**src/rtl/oursring_typedef.sv**
```systemverilog
// oursring_typedef: shared station transaction types for the oursring debug/host path.
// Used by the sd arbiter and anything else that talks sd_info_t on the ring.
package oursring_typedef;

    localparam int SD_INFO_W = 106;

    typedef enum logic [1:0] {
        ST_RD  = 2'd0,
        ST_WR  = 2'd1,
        ST_RSP = 2'd2,
        ST_ERR = 2'd3
    } st_type_e;

    typedef enum logic [1:0] {
        ST_IDLE         = 2'd0,
        ST_DR_OUT       = 2'd1,
        ST_INDIRECT_IN  = 2'd2,
        ST_INDIRECT_OUT = 2'd3
    } st_state_e;

    typedef struct packed {
        st_type_e     typ;
        logic [39:0]  addr;
        logic [63:0]  data;
    } sd_info_t;

    // Error response echoing the request address with no payload.
    function automatic sd_info_t sd_rsp_err(input logic [39:0] addr);
        sd_info_t r;
        r.typ  = ST_ERR;
        r.addr = addr;
        r.data = 64'd0;
        return r;
    endfunction

    // Only reads and writes are legitimate requests; RSP/ERR are response-only types.
    function automatic logic sd_is_req(input st_type_e typ);
        return (typ == ST_RD) || (typ == ST_WR);
    endfunction

endpackage

```
**src/rtl/oursring_rr_pick.sv**
```systemverilog
// oursring_rr_pick: combinational round-robin picker. Returns the first valid
// bit at or after ptr (wrapping) as a one-hot grant plus its index.
module oursring_rr_pick #(
    parameter int N  = 4,
    parameter int IW = (N > 1) ? $clog2(N) : 1
) (
    input  logic [N-1:0]  valid,
    input  logic [IW-1:0] ptr,
    output logic [N-1:0]  grant,
    output logic [IW-1:0] idx,
    output logic          any
);

    logic [IW-1:0] sel_s;

    // Scan from ptr upward, wrapping, and stop at the first requester found.
    always_comb begin
        grant = '0;
        idx   = '0;
        any   = 1'b0;
        sel_s = '0;
        for (int k = 0; k < N; k++) begin
            sel_s = IW'((int'(ptr) + k) % N);
            if (!any && valid[sel_s]) begin
                any          = 1'b1;
                grant[sel_s] = 1'b1;
                idx          = sel_s;
            end else begin
                any = any;
            end
        end
    end

endmodule

```
**src/rtl/oursring_sd_arb.sv**
```systemverilog
// oursring_sd_arb: round-robin arbiter/sequencer sharing one ring station channel
// among N_REQ requesters. Define OURSRING_SD_ARB_STAT_EN to add statistics counters.
module oursring_sd_arb
    import oursring_typedef::*;
#(
    parameter int N_REQ       = 4,
    parameter int TIMEOUT_CYC = 1024
) (
    input  logic                  clk,
    input  logic                  rst,
    input  logic     [N_REQ-1:0]  req_valid,
    output logic     [N_REQ-1:0]  req_ready,
    input  sd_info_t [N_REQ-1:0]  req_info,
    output logic     [N_REQ-1:0]  rsp_valid,
    input  logic     [N_REQ-1:0]  rsp_ready,
    output sd_info_t              rsp_info,
    output logic                  ring_req_valid,
    input  logic                  ring_req_ready,
    output sd_info_t              ring_req_info,
    input  logic                  ring_rsp_valid,
    output logic                  ring_rsp_ready,
    input  sd_info_t              ring_rsp_info
`ifdef OURSRING_SD_ARB_STAT_EN
    ,
    output logic     [15:0]       stat_timeout_cnt,
    output logic     [15:0]       stat_stray_cnt,
    output logic     [15:0]       stat_illegal_cnt
`endif
);

    localparam int IW     = (N_REQ > 1) ? $clog2(N_REQ) : 1;
    localparam int CW     = (TIMEOUT_CYC > 0) ? $clog2(TIMEOUT_CYC + 1) : 1;
    localparam int TO_LAST = (TIMEOUT_CYC > 0) ? TIMEOUT_CYC - 1 : 0;
    localparam logic [N_REQ-1:0] OH_ONE = N_REQ'(1);

    st_state_e          state_r;
    logic [IW-1:0]      ptr_r;
    logic [IW-1:0]      owner_r;
    sd_info_t           req_r;
    sd_info_t           rsp_r;
    logic [CW-1:0]      cnt_r;
    logic               ring_req_valid_r;
    logic [N_REQ-1:0]   rsp_valid_r;
    logic               ring_rsp_ready_r;

    logic [N_REQ-1:0]   pick_grant_s;
    logic [IW-1:0]      pick_idx_s;
    logic               pick_any_s;
    logic               timeout_s;
    logic [IW-1:0]      ptr_next_s;
    sd_info_t           ring_rsp_fix_s;

    oursring_rr_pick #(
        .N  (N_REQ),
        .IW (IW)
    ) u_pick (
        .valid (req_valid),
        .ptr   (ptr_r),
        .grant (pick_grant_s),
        .idx   (pick_idx_s),
        .any   (pick_any_s)
    );

    assign req_ready      = (state_r == ST_IDLE && !rst) ? pick_grant_s : '0;
    assign rsp_valid      = rsp_valid_r;
    assign rsp_info       = rsp_r;
    assign ring_req_valid = ring_req_valid_r;
    assign ring_req_info  = req_r;
    assign ring_rsp_ready = ring_rsp_ready_r;
    assign timeout_s      = (TIMEOUT_CYC != 0) && (cnt_r == CW'(TO_LAST));
    assign ptr_next_s     = (owner_r == IW'(N_REQ - 1)) ? '0 : owner_r + IW'(1);

    // A ring "response" carrying a request type is malformed and reported as ERR.
    always_comb begin
        ring_rsp_fix_s = ring_rsp_info;
        if (sd_is_req(ring_rsp_info.typ)) begin
            ring_rsp_fix_s.typ = ST_ERR;
        end else begin
            ring_rsp_fix_s.typ = ring_rsp_info.typ;
        end
    end

    // Transaction sequencer: grant, ring request, wait for response, return to owner.
    always_ff @(posedge clk) begin
        if (rst) begin
            state_r          <= ST_IDLE;
            ptr_r            <= '0;
            owner_r          <= '0;
            req_r            <= '0;
            rsp_r            <= '0;
            cnt_r            <= '0;
            ring_req_valid_r <= 1'b0;
            rsp_valid_r      <= '0;
            ring_rsp_ready_r <= 1'b0;
        end else begin
            ring_rsp_ready_r <= 1'b1;
            case (state_r)
                ST_IDLE: begin
                    if (pick_any_s) begin
                        owner_r          <= pick_idx_s;
                        req_r            <= req_info[pick_idx_s];
                        ring_req_valid_r <= sd_is_req(req_info[pick_idx_s].typ);
                        state_r          <= ST_DR_OUT;
                    end
                end
                ST_DR_OUT: begin
                    // Illegal requests pass through here with the ring request
                    // suppressed, so their error comes back two cycles after grant.
                    if (!sd_is_req(req_r.typ)) begin
                        rsp_r       <= sd_rsp_err(req_r.addr);
                        rsp_valid_r <= OH_ONE << owner_r;
                        state_r     <= ST_INDIRECT_OUT;
                    end else if (ring_req_ready) begin
                        ring_req_valid_r <= 1'b0;
                        cnt_r            <= '0;
                        state_r          <= ST_INDIRECT_IN;
                    end
                end
                ST_INDIRECT_IN: begin
                    cnt_r <= cnt_r + CW'(1);
                    if (ring_rsp_valid) begin
                        rsp_r       <= ring_rsp_fix_s;
                        rsp_valid_r <= OH_ONE << owner_r;
                        state_r     <= ST_INDIRECT_OUT;
                    end else if (timeout_s) begin
                        rsp_r       <= sd_rsp_err(req_r.addr);
                        rsp_valid_r <= OH_ONE << owner_r;
                        state_r     <= ST_INDIRECT_OUT;
                    end
                end
                ST_INDIRECT_OUT: begin
                    if (rsp_ready[owner_r]) begin
                        rsp_valid_r <= '0;
                        ptr_r       <= ptr_next_s;
                        state_r     <= ST_IDLE;
                    end
                end
                default: begin
                    state_r <= ST_IDLE;
                end
            endcase
        end
    end

`ifdef OURSRING_SD_ARB_STAT_EN
    logic timeout_evt_s;
    logic stray_evt_s;
    logic illegal_evt_s;

    assign timeout_evt_s = (state_r == ST_INDIRECT_IN) && !ring_rsp_valid && timeout_s;
    assign stray_evt_s   = ring_rsp_valid && ring_rsp_ready_r && (state_r != ST_INDIRECT_IN);
    assign illegal_evt_s = (state_r == ST_IDLE) && pick_any_s && !sd_is_req(req_info[pick_idx_s].typ);

    // Saturating event counters.
    always_ff @(posedge clk) begin
        if (rst) begin
            stat_timeout_cnt <= 16'd0;
            stat_stray_cnt   <= 16'd0;
            stat_illegal_cnt <= 16'd0;
        end else begin
            if (timeout_evt_s && stat_timeout_cnt != 16'hFFFF) begin
                stat_timeout_cnt <= stat_timeout_cnt + 16'd1;
            end
            if (stray_evt_s && stat_stray_cnt != 16'hFFFF) begin
                stat_stray_cnt <= stat_stray_cnt + 16'd1;
            end
            if (illegal_evt_s && stat_illegal_cnt != 16'hFFFF) begin
                stat_illegal_cnt <= stat_illegal_cnt + 16'd1;
            end
        end
    end
`endif

endmodule
```
**config.mk**
```make
export PLATFORM = asap7
export DESIGN_NAME = oursring_sd_arb
export DESIGN_NICKNAME = d
export VERILOG_FILES = /design/src/rtl/oursring_typedef.sv /design/src/rtl/oursring_rr_pick.sv /design/src/rtl/oursring_sd_arb.sv
export SDC_FILE = /design/constraint.sdc
export NUM_CORES = 1
export LEC_CHECK = 0
export BUFFER_PORTS_ARGS = -buffer_cell BUFx2_ASAP7_75t_R
export CAP_MARGIN = 10
export CELL_PAD_IN_SITES_DETAIL_PLACEMENT = 1
export CELL_PAD_IN_SITES_GLOBAL_PLACEMENT = 1
export CORE_ASPECT_RATIO = 1.5
export CORE_MARGIN = 1
export CORE_UTILIZATION = 35
export CORNER = TC
export DETAILED_ROUTE_END_ITERATION = 10
export PLACE_DENSITY_LB_ADDON = 0.1
export REMOVE_ABC_BUFFERS = 1
export SKIP_CTS_REPAIR_TIMING = 1
export SLEW_MARGIN = 20
export SYNTH_ARGS = -nofsm -noshare
export SYNTH_HDL_FRONTEND = slang
export SYNTH_SLANG_ARGS = --single-unit
```
**constraint.sdc**
```tcl
# times in ps, capacitances in fF
create_clock -name clk -period 330 [get_ports clk]
set_clock_uncertainty 20 [all_clocks]
set_input_delay 16.5 -clock clk [delete_from_list [all_inputs] [get_ports clk]]
set_output_delay 16.5 -clock clk [all_outputs]
set_load 2 [all_outputs]
```
**Yosys cells after proc, flatten, opt, wreduce, memory -nomap -nowiden**

Index checks and enable logic that the tools add are counted.

- Order comparisons: 10
- Reductions and logical operators: 29
- Bitwise operators: 3
- Add/sub/neg operators: 5
- Eq/ne operators: 15
- Shifts and indexed selects: 1
- Mux-type cells: 59

Operator list:

| operator | count |
|---|---|
| 106-bit two-way mux | 4 |
| 106-bit binary-select mux with 2-bit select | 1 |
| 106-bit one-hot mux with 2 select lines | 1 |
| 4-bit two-way mux | 9 |
| 2-bit two-way mux | 12 |
| 11-bit two-way mux | 2 |
| 11-bit one-hot mux with 2 select lines | 1 |
| 2-bit by 3-bit < comparator with 1-bit output (second input constant) | 6 |
| 1-bit two-way mux | 17 |
| 4-bit bitwise OR | 3 |
| 4-bit one-hot mux with 3 select lines | 1 |
| 4-bit AND reduction | 3 |
| 11-bit by 1-bit adder with 11-bit output (second input constant) | 1 |
| 11-bit by 10-bit equality test with 1-bit output (second input constant) | 1 |
| 1-bit binary-select mux with 2-bit select | 5 |
| 2-bit != test (second input constant) | 5 |
| 1-bit demux with 2-bit select | 4 |
| 2-bit by 1-bit equality test with 1-bit output (second input constant) | 4 |
| 2-bit by 1-bit greater-or-equal comparator with 1-bit output (second input constant) | 4 |
| 1-bit logical AND | 8 |
| 2-bit zero test | 4 |
| 2-bit one-hot mux with 4 select lines | 1 |
| 2-bit equality test (second input constant) | 3 |
| 3-bit != test (second input constant) | 2 |
| 10 further kinds | 20 |

- Bits in registers: 235

**Depth between registers and ports, before layout**

Gate-level depths: netlist of the first run.

- Depth in word-level cells: 18
- Gate-level depth with buffers: 9

**Modules after synthesis**

From an unflattened synthesis of the first run, not the netlist that was laid out.

- Cell total of the unflattened synthesis: 1828
- Area total of the unflattened synthesis: 206.161 um^2

Modules (own cells, without submodules):

| module | cells each | instances | area an instance (um^2) |
|---|---|---|---|
| oursring_sd_arb | 1795 | 1 | 202.458 |
| oursring_rr_pick | 33 | 1 | 3.703 |

**Worst setup path after synthesis of the first run**

No wires, ideal clock.

- Path kind: reg2reg
- Start point: register cnt_r[0]
- End point: register rsp_r (netlist bit rsp_info[65])
- Path buffers: 2
- Data arrival time: 336.0 ps
- Slack: -46.1 ps
- Stages on the path, launching flop included: 8
- Period minus slack after synthesis: 376.1 ps
- Library setup time: 20.1 ps
- Path through: DFFHQNx1 -> OR3x2 -> OR5x1 -> OR5x1 -> BUFx6f -> NAND2x1 -> BUFx3 -> OA211x2

- Longest elaborated chain between the ends: 3

Ends and longest elaborated chain:

| element | RTL line | RTL |
|---|---|---|
| start: declaration | oursring_sd_arb.sv:41 | `logic [CW-1:0] cnt_r;` |
| start signal: assignment | oursring_sd_arb.sv:120 | `cnt_r <= cnt_r + CW'(1);` |
| 11-bit by 10-bit equality test with 1-bit output | oursring_sd_arb.sv:70 | `assign timeout_s = (TIMEOUT_CYC != 0) && (cnt_r == CW'(TO_LAST));` |
| 3-bit != test (no line) | -- |  |
| 3-bit AND reduction (no line) | -- |  |
| end signal: assignment | oursring_sd_arb.sv:110 | `rsp_r <= sd_rsp_err(req_r.addr);` |
| end signal: assignment | oursring_sd_arb.sv:122 | `rsp_r <= ring_rsp_fix_s;` |
| end signal: assignment | oursring_sd_arb.sv:126 | `rsp_r <= sd_rsp_err(req_r.addr);` |
| end: declaration | oursring_sd_arb.sv:40 | `sd_info_t rsp_r;` |

Every way passes these cells.
A chain may end at the register's enable or synchronous reset.

**Worst setup path in the final report of the first run**

- Start point: register ptr_r[1]
- End point: register req_r (netlist bit ring_req_info[35])

- Longest elaborated chain between the ends: 14
- Elaborated cells between the ends (all ways): 28

Ends and longest elaborated chain:

| element | RTL line | RTL |
|---|---|---|
| start: declaration | oursring_sd_arb.sv:37 | `logic [IW-1:0] ptr_r;` |
| start signal: assignment | oursring_sd_arb.sv:134 | `ptr_r <= ptr_next_s;` |
| parallel branches: the longest is 14 deep, another holds 2-bit by 1-bit adder with 2-bit output | -- |  |
| end signal: assignment | oursring_sd_arb.sv:101 | `req_r <= req_info[pick_idx_s];` |
| end: declaration | oursring_sd_arb.sv:39 | `sd_info_t req_r;` |

Several ways; the timed one is not identified. The select of a mux whose other input is x is not followed.

==> results of run 1 <==
-- kinds of logic after synthesis --
kind of cell,count (synthesis),synth area share (%)
xor gates and xnor gates,1,0.06319
AOI/OAI and AO/OA,992,47.00
and+or+nand+nor,386,13.57
buffers and inverters,524,12.37
DFF,235,27.00
-- cell type report --
| cell class | count | share of cell area, % |
|---|---|---|
| Multi-Input combinational cell | 1380 | 41.30 |
| Timing Repair Buffer | 1564 | 33.79 |
| Sequential cell | 235 | 18.34 |
| Inverter | 243 | 2.866 |
| Tap cell | 242 | 1.887 |
| Clock buffer | 21 | 1.540 |
| Clock inverter | 5 | 0.2846 |
-- cells in the final DEF (no fill, tap or decap), types with 84 or more instances in the layout --
cell type,instances
AND2x2,114
INVx1,241
AOI21x1,92
AO221x1,125
DFFHQNx1,233
OA22x2,84
AND3x1,177
OA21x2,181
BUFx3,85
BUFx2,1378
OA211x2,345
-- worst max-delay path: stages, from the launching register on --
cell and delay (ps):
DFFHQNx3 83, INVx4 22, NAND2x2 19, BUFx24 33
OA211x2 74, OA22x2 28, OA21x2 23
-- per-stage QoR --
step | instances | utilization, % | setup TNS [ps] | total power, mW
3_3_place_gp | 2992 | 43.49 | -1482 | 3.707
2_1_floorplan | 1857 | - | -145824 | 2.888
5_1_grt | 3690 | 52.21 | -5748 | 4.885
4_1_cts | 3018 | 44.44 | -3087 | 4.442
6_report | 3690 | 52.21 | -4798 | 4.752
3_5_place_dp | 2992 | 43.49 | -1716 | 3.729
-- synthesized netlist by cell type, drive strengths merged, types with 3 or more instances --
cell type | count | area (um2)
AND2 | 116 | 10.15
AND3 | 178 | 15.57
AND4 | 9 | 0.9185
AND5 | 4 | 0.4666
AO21 | 59 | 5.161
AO22 | 3 | 0.3937
AO221 | 126 | 18.37
AO222 | 21 | 3.674
AO32 | 65 | 7.582
AOI21 | 92 | 10.73
AOI211 | 4 | 0.6998
BUF | 281 | 20.76
DFFHQN | 235 | 68.53
INV | 243 | 10.63
NAND2 | 17 | 1.487
NOR2 | 27 | 2.362
OA21 | 181 | 18.47
OA211 | 345 | 40.24
OA22 | 84 | 12.25
OAI21 | 8 | 0.9331
OR2 | 8 | 0.6998
OR3 | 14 | 1.239
OR4 | 7 | 0.7144
OR5 | 3 | 0.3499
-- state kept, by name, summed over array words and instances, names as in the netlist --
| register | count |
|---|---|
| ring_req_info | 106 |
| rsp_info | 106 |
| cnt_r | 11 |
| rsp_valid | 4 |
| owner_r | 2 |
| ptr_r | 2 |
| state_r | 2 |
| ring_req_valid | 1 |
| ring_rsp_ready | 1 |
-- worst paths after layout --
path | slack, ps | endpoint | depth (start not counted)
worst max-delay path | -50 | ring_req_info[35] | 6
worst min-delay path | -26 | ring_req_valid | 5
worst max register to register | -50 | ring_req_info[35] | 6
worst min register to register | 40 | rsp_info[104] | 1
-- routing by layer --
metal	vias up	wire (um)	part of all wire [%]	track usage, %
M7	-	4	0.034	0
M6	4	0	0	0
M5	8	632	5.3	5.375
M4	432	1866	16	8.014
M3	2770	5556	47	26.06
M2	15750	3805	32	29.09
M1	10630	-	-	-
-- power breakdown --
group / switching [mW] / leakage [nW] / internal (mW) / total [mW]
clock: 0.350 / 9.85 / 0.382 / 0.732
combinational: 1.30 / 312 / 1.38 / 2.68
sequential: 0.123 / 52.4 / 1.21 / 1.34
total: 1.77 / 374 / 2.98 / 4.75
==> run metrics, run 1 <==
worst skew pair latency 89 ps; Initial DRT Pass Iterations 7; FF+latch count, synth 235; Worst setup SP type register; starting density of the core 35.44%; Min Clock Period, post-route 380.0 ps; max_slew headroom 31.53%; clk slew on worst S/H paths 19 ps; Synth Flop Type DFFHQNx1; Setup crit end kind register; Num CTS Buffers 15; Ports 764; worst r2r src ptr_r[1]; worst min-delay path class primary input to register; final instance area 373.9 um2; Place WS -27.78 ps; Clock Path Buffers 3; worst hold slack -26.41 ps; status finished, violations left; Root Buffer BUFx8; number of vias in the routed layout 29600; HPWL after detailed placement 7693 um; multi-input logic area 154.4 um2; CP Max Fanout 79; Reg area 68.57 um2; fraction of layout instances using a drive strength above 1 68.39%; total die area 839.1 um2; Vias/cell 8.021; Worst Path Arrival 440 ps; Crit Path Class register to register; crit path from ptr_r[1]; port bufs 763; fillers 5420; routed len/inst 3.215 um; post-synthesis sequential area ratio 27.00%; Routed Antenna Nets 0; Async S/R FF share, synth 0%; WL final 11870 um; worst slew pin tran 219.1 ps; drc violations 0; min-delay src req_info[105]; Crit path required time 390 ps; GRT Total Usage 13.88%; row count 121; fin crit share 115.1%; Ant. Diodes 0; vias in the first global route 23800; failing checks negative hold slack, negative setup slack; Sink Count 235; P per Cell Area 12710 nW/um2; 1st-iter DRT viols 1014; Post-Syn Instances 2138; largest net degree at the start of global routing 186; Die Y 34.98 um; Synth cell types 34; Die W 23.99 um; Leak Pwr 374.2 nW; H-Tree Depth 1; Mean Syn Cell Area 0.1187 um2; Fmax achieved 2.632 GHz; final setup margin -49.97 ps; Max Transition Viols Final 0; Setup-failing EPs final 218; dpl cell area 311.5 um2; MaxCap Viol Count 0; grt total ovfl 0; Core Area 716.3 um2; Syn-to-layout area delta 47.33%; CTS tree done; GPL Wtd Cong 0.5710; first-pass GRT wire length 14690 um; final hold vios 110; synthesized area 253.8 um2; RSZ-0062 raised after global routing yes; peak supply drop 0.006795 V; Syn. warnings 1; Total Nets Final 3981
No activity file was read; power rests on OpenSTA's default activity.
==> run 2: changes to the inputs <==
--- a/config.mk
+++ b/config.mk
@@ -13,6 +13,7 @@
 export CORE_MARGIN = 1
 export CORE_UTILIZATION = 35
 export CORNER = TC
+export CTS_BUF_LIST = BUFx8_ASAP7_75t_R
 export DETAILED_ROUTE_END_ITERATION = 10
 export PLACE_DENSITY_LB_ADDON = 0.1
 export REMOVE_ABC_BUFFERS = 1
==> run metrics, run 2 (synthesis gave the netlist of run 1 again) <==
status finished, violations left; failing checks negative hold slack, negative setup slack; max_slew headroom 22.33% (-9.2 points); Num CTS Buffers 29 (+14); Fmax achieved 2.506 GHz (-4.8%); worst min-delay path class primary input to register; largest net degree at the start of global routing 186 (unchanged); grt total ovfl 0 (unchanged); Worst Path Arrival 461 ps (+20 ps); GPL Wtd Cong 0.5710 (unchanged); drc violations 0 (unchanged); Sink Count 235 (unchanged); CP Capture Point ring_req_info[36]; worst hold slack -19.58 ps (+6.828 ps); Routed Antenna Nets 0 (unchanged); Worst Hold Depth 4 (-1); vias in the first global route 23970 (+0.71%); fraction of layout instances using a drive strength above 1 67.94% (-0.45 points); WL final 11650 um (-1.9%); MaxCap Viol Count 0 (unchanged); 1st-iter DRT viols 838 (-17%); row count 121 (unchanged); crit path from ptr_r[1]; first-pass GRT wire length 14770 um (+0.57%); Setup crit end kind register; Die Y 34.98 um (unchanged); P per Cell Area 12550 nW/um2 (-1.3%); RSZ-0062 raised after global routing yes; worst skew pair latency 88 ps (about the same); Setup TNS Final -4942 ps (-144.3 ps); H-Tree Depth 1 (unchanged); peak supply drop 0.006022 V (-11%); Ant. Diodes 0 (unchanged); final hold vios 117 (+6.4%); port bufs 763 (unchanged); Clock Path Buffers 3 (unchanged); CTS tree done; CP Max Fanout 79 (unchanged); most common cell after layout, fill and taps aside BUFx2; Max Transition Viols Final 0 (unchanged); r2r endpoint ring_req_info[36]; Worst setup SP type register; Crit Path Class register to register; starting density of the core 35.44% (unchanged); Root Buffer BUFx8; Initial DRT Pass Iterations 5 (-2); final setup margin -69.06 ps (-19.09 ps); Vias/cell 8.020 (about the same); Total Nets Final 3963 (-0.45%); Die W 23.99 um (unchanged); total die area 839.1 um2 (unchanged); Place WS -27.78 ps (unchanged); HPWL after detailed placement 7693 um (unchanged); number of vias in the routed layout 29530 (-0.23%); Min Clock Period, post-route 399.1 ps (+19.09 ps); most frequent cells in the layout BUFx2, OA211x2, INVx1; Leak Pwr 360.8 nW (-3.6%); crit path max-delay cell type DFFHQNx3; Crit path required time 391 ps (about the same); routed len/inst 3.163 um (-1.6%); clk slew on worst S/H paths 16 ps (-3 ps); fin crit share 120.9% (+5.8 points); Critical Path, Cell by Cell INVx4 > NAND2x1 > BUFx24 > OA211x2 > OA22x2 > OA21x2; cells on worst reg2reg path 6 (unchanged); CP max stage delay 80 ps (-3 ps); GRT Total Usage 13.98% (+0.10 points); worst slew pin tran 248.6 ps (+29.45 ps); Ports 764 (unchanged); Setup-failing EPs final 218 (unchanged); Core Area 716.3 um2 (unchanged); Syn-to-layout area delta 44.90%; worst r2r src ptr_r[1]; Worst R2R Setup Slack -69 ps (-19 ps)
## run 2: cell types whose count changed in the layout (fill, tap and decap cells not counted), moves of 2 or more
| cell | change |
|---|---|
| BUFx12f | -11 |
| BUFx24 | -2 |
| INVx1 | +9 |
| BUFx10 | -4 |
| BUFx2 | -3 |
| BUFx8 | +29 |
| INVx2 | +6 |
| BUFx6f | -11 |
| BUFx4f | -3 |
| INVx3 | +2 |
| BUFx3 | -3 |
| BUFx16f | -12 |
## run 2: metrics by stage
stage	util [%]	cell area [um2]	instances	total power, mW	hold slack [ps]
4_1_cts	44.42	318.2	3042	4.394	-70.93
3_3_place_gp	43.49	311.5	2992	3.707	28.60
5_1_grt	51.35	367.8	3682	4.755	-24.43
2_1_floorplan	-	233.1	1857	2.888	-8.791
3_5_place_dp	43.49	311.5	2992	3.729	28.75
6_report	51.35	367.8	3682	4.614	-19.58
## run 2: worst min path at each step
stage	start	to	slack, ps
floorplan	rst	cnt_r[10]	-9
global placement	rst	ring_rsp_ready	29
detailed placement	rst	ring_rsp_ready	29
CTS	rst	ring_rsp_ready	-71
global route	req_info[351]	ring_req_info[33]	-24
finish	req_info[344]	ring_req_info[26]	-20
## run 2: layout make-up
type / count / area (um2)
Multi-Input combinational cell: 1380 / 154.2
Tap cell: 242 / 7.057
Timing Repair Buffer: 1532 / 120.5
Inverter: 243 / 10.72
Clock buffer: 33 / 5.774
Fill cell: 5445 / 348.5
Clock inverter: 17 / 0.8894
Sequential cell: 235 / 68.56
## run 2: critical path: cells and delay by family (launching register included)
family	cells	cell delay, ps
compound gates	3	129
flops	1	80
buf+inv	2	58
simple gates	1	27
## run 2: routing by layer
layer	wire, um	track usage, %	vias up
M2	3859	29.10	15840
M6	0	0	0
M4	1765	8.055	471
M1	-	-	10600
M7	0	0	-
M3	5376	26.25	2608
M5	644	5.655	4
## run 2: report_power, final
part           internal, mW  switching (mW)
clock                 0.349           0.333
combinational          1.32            1.28
sequential             1.22           0.123
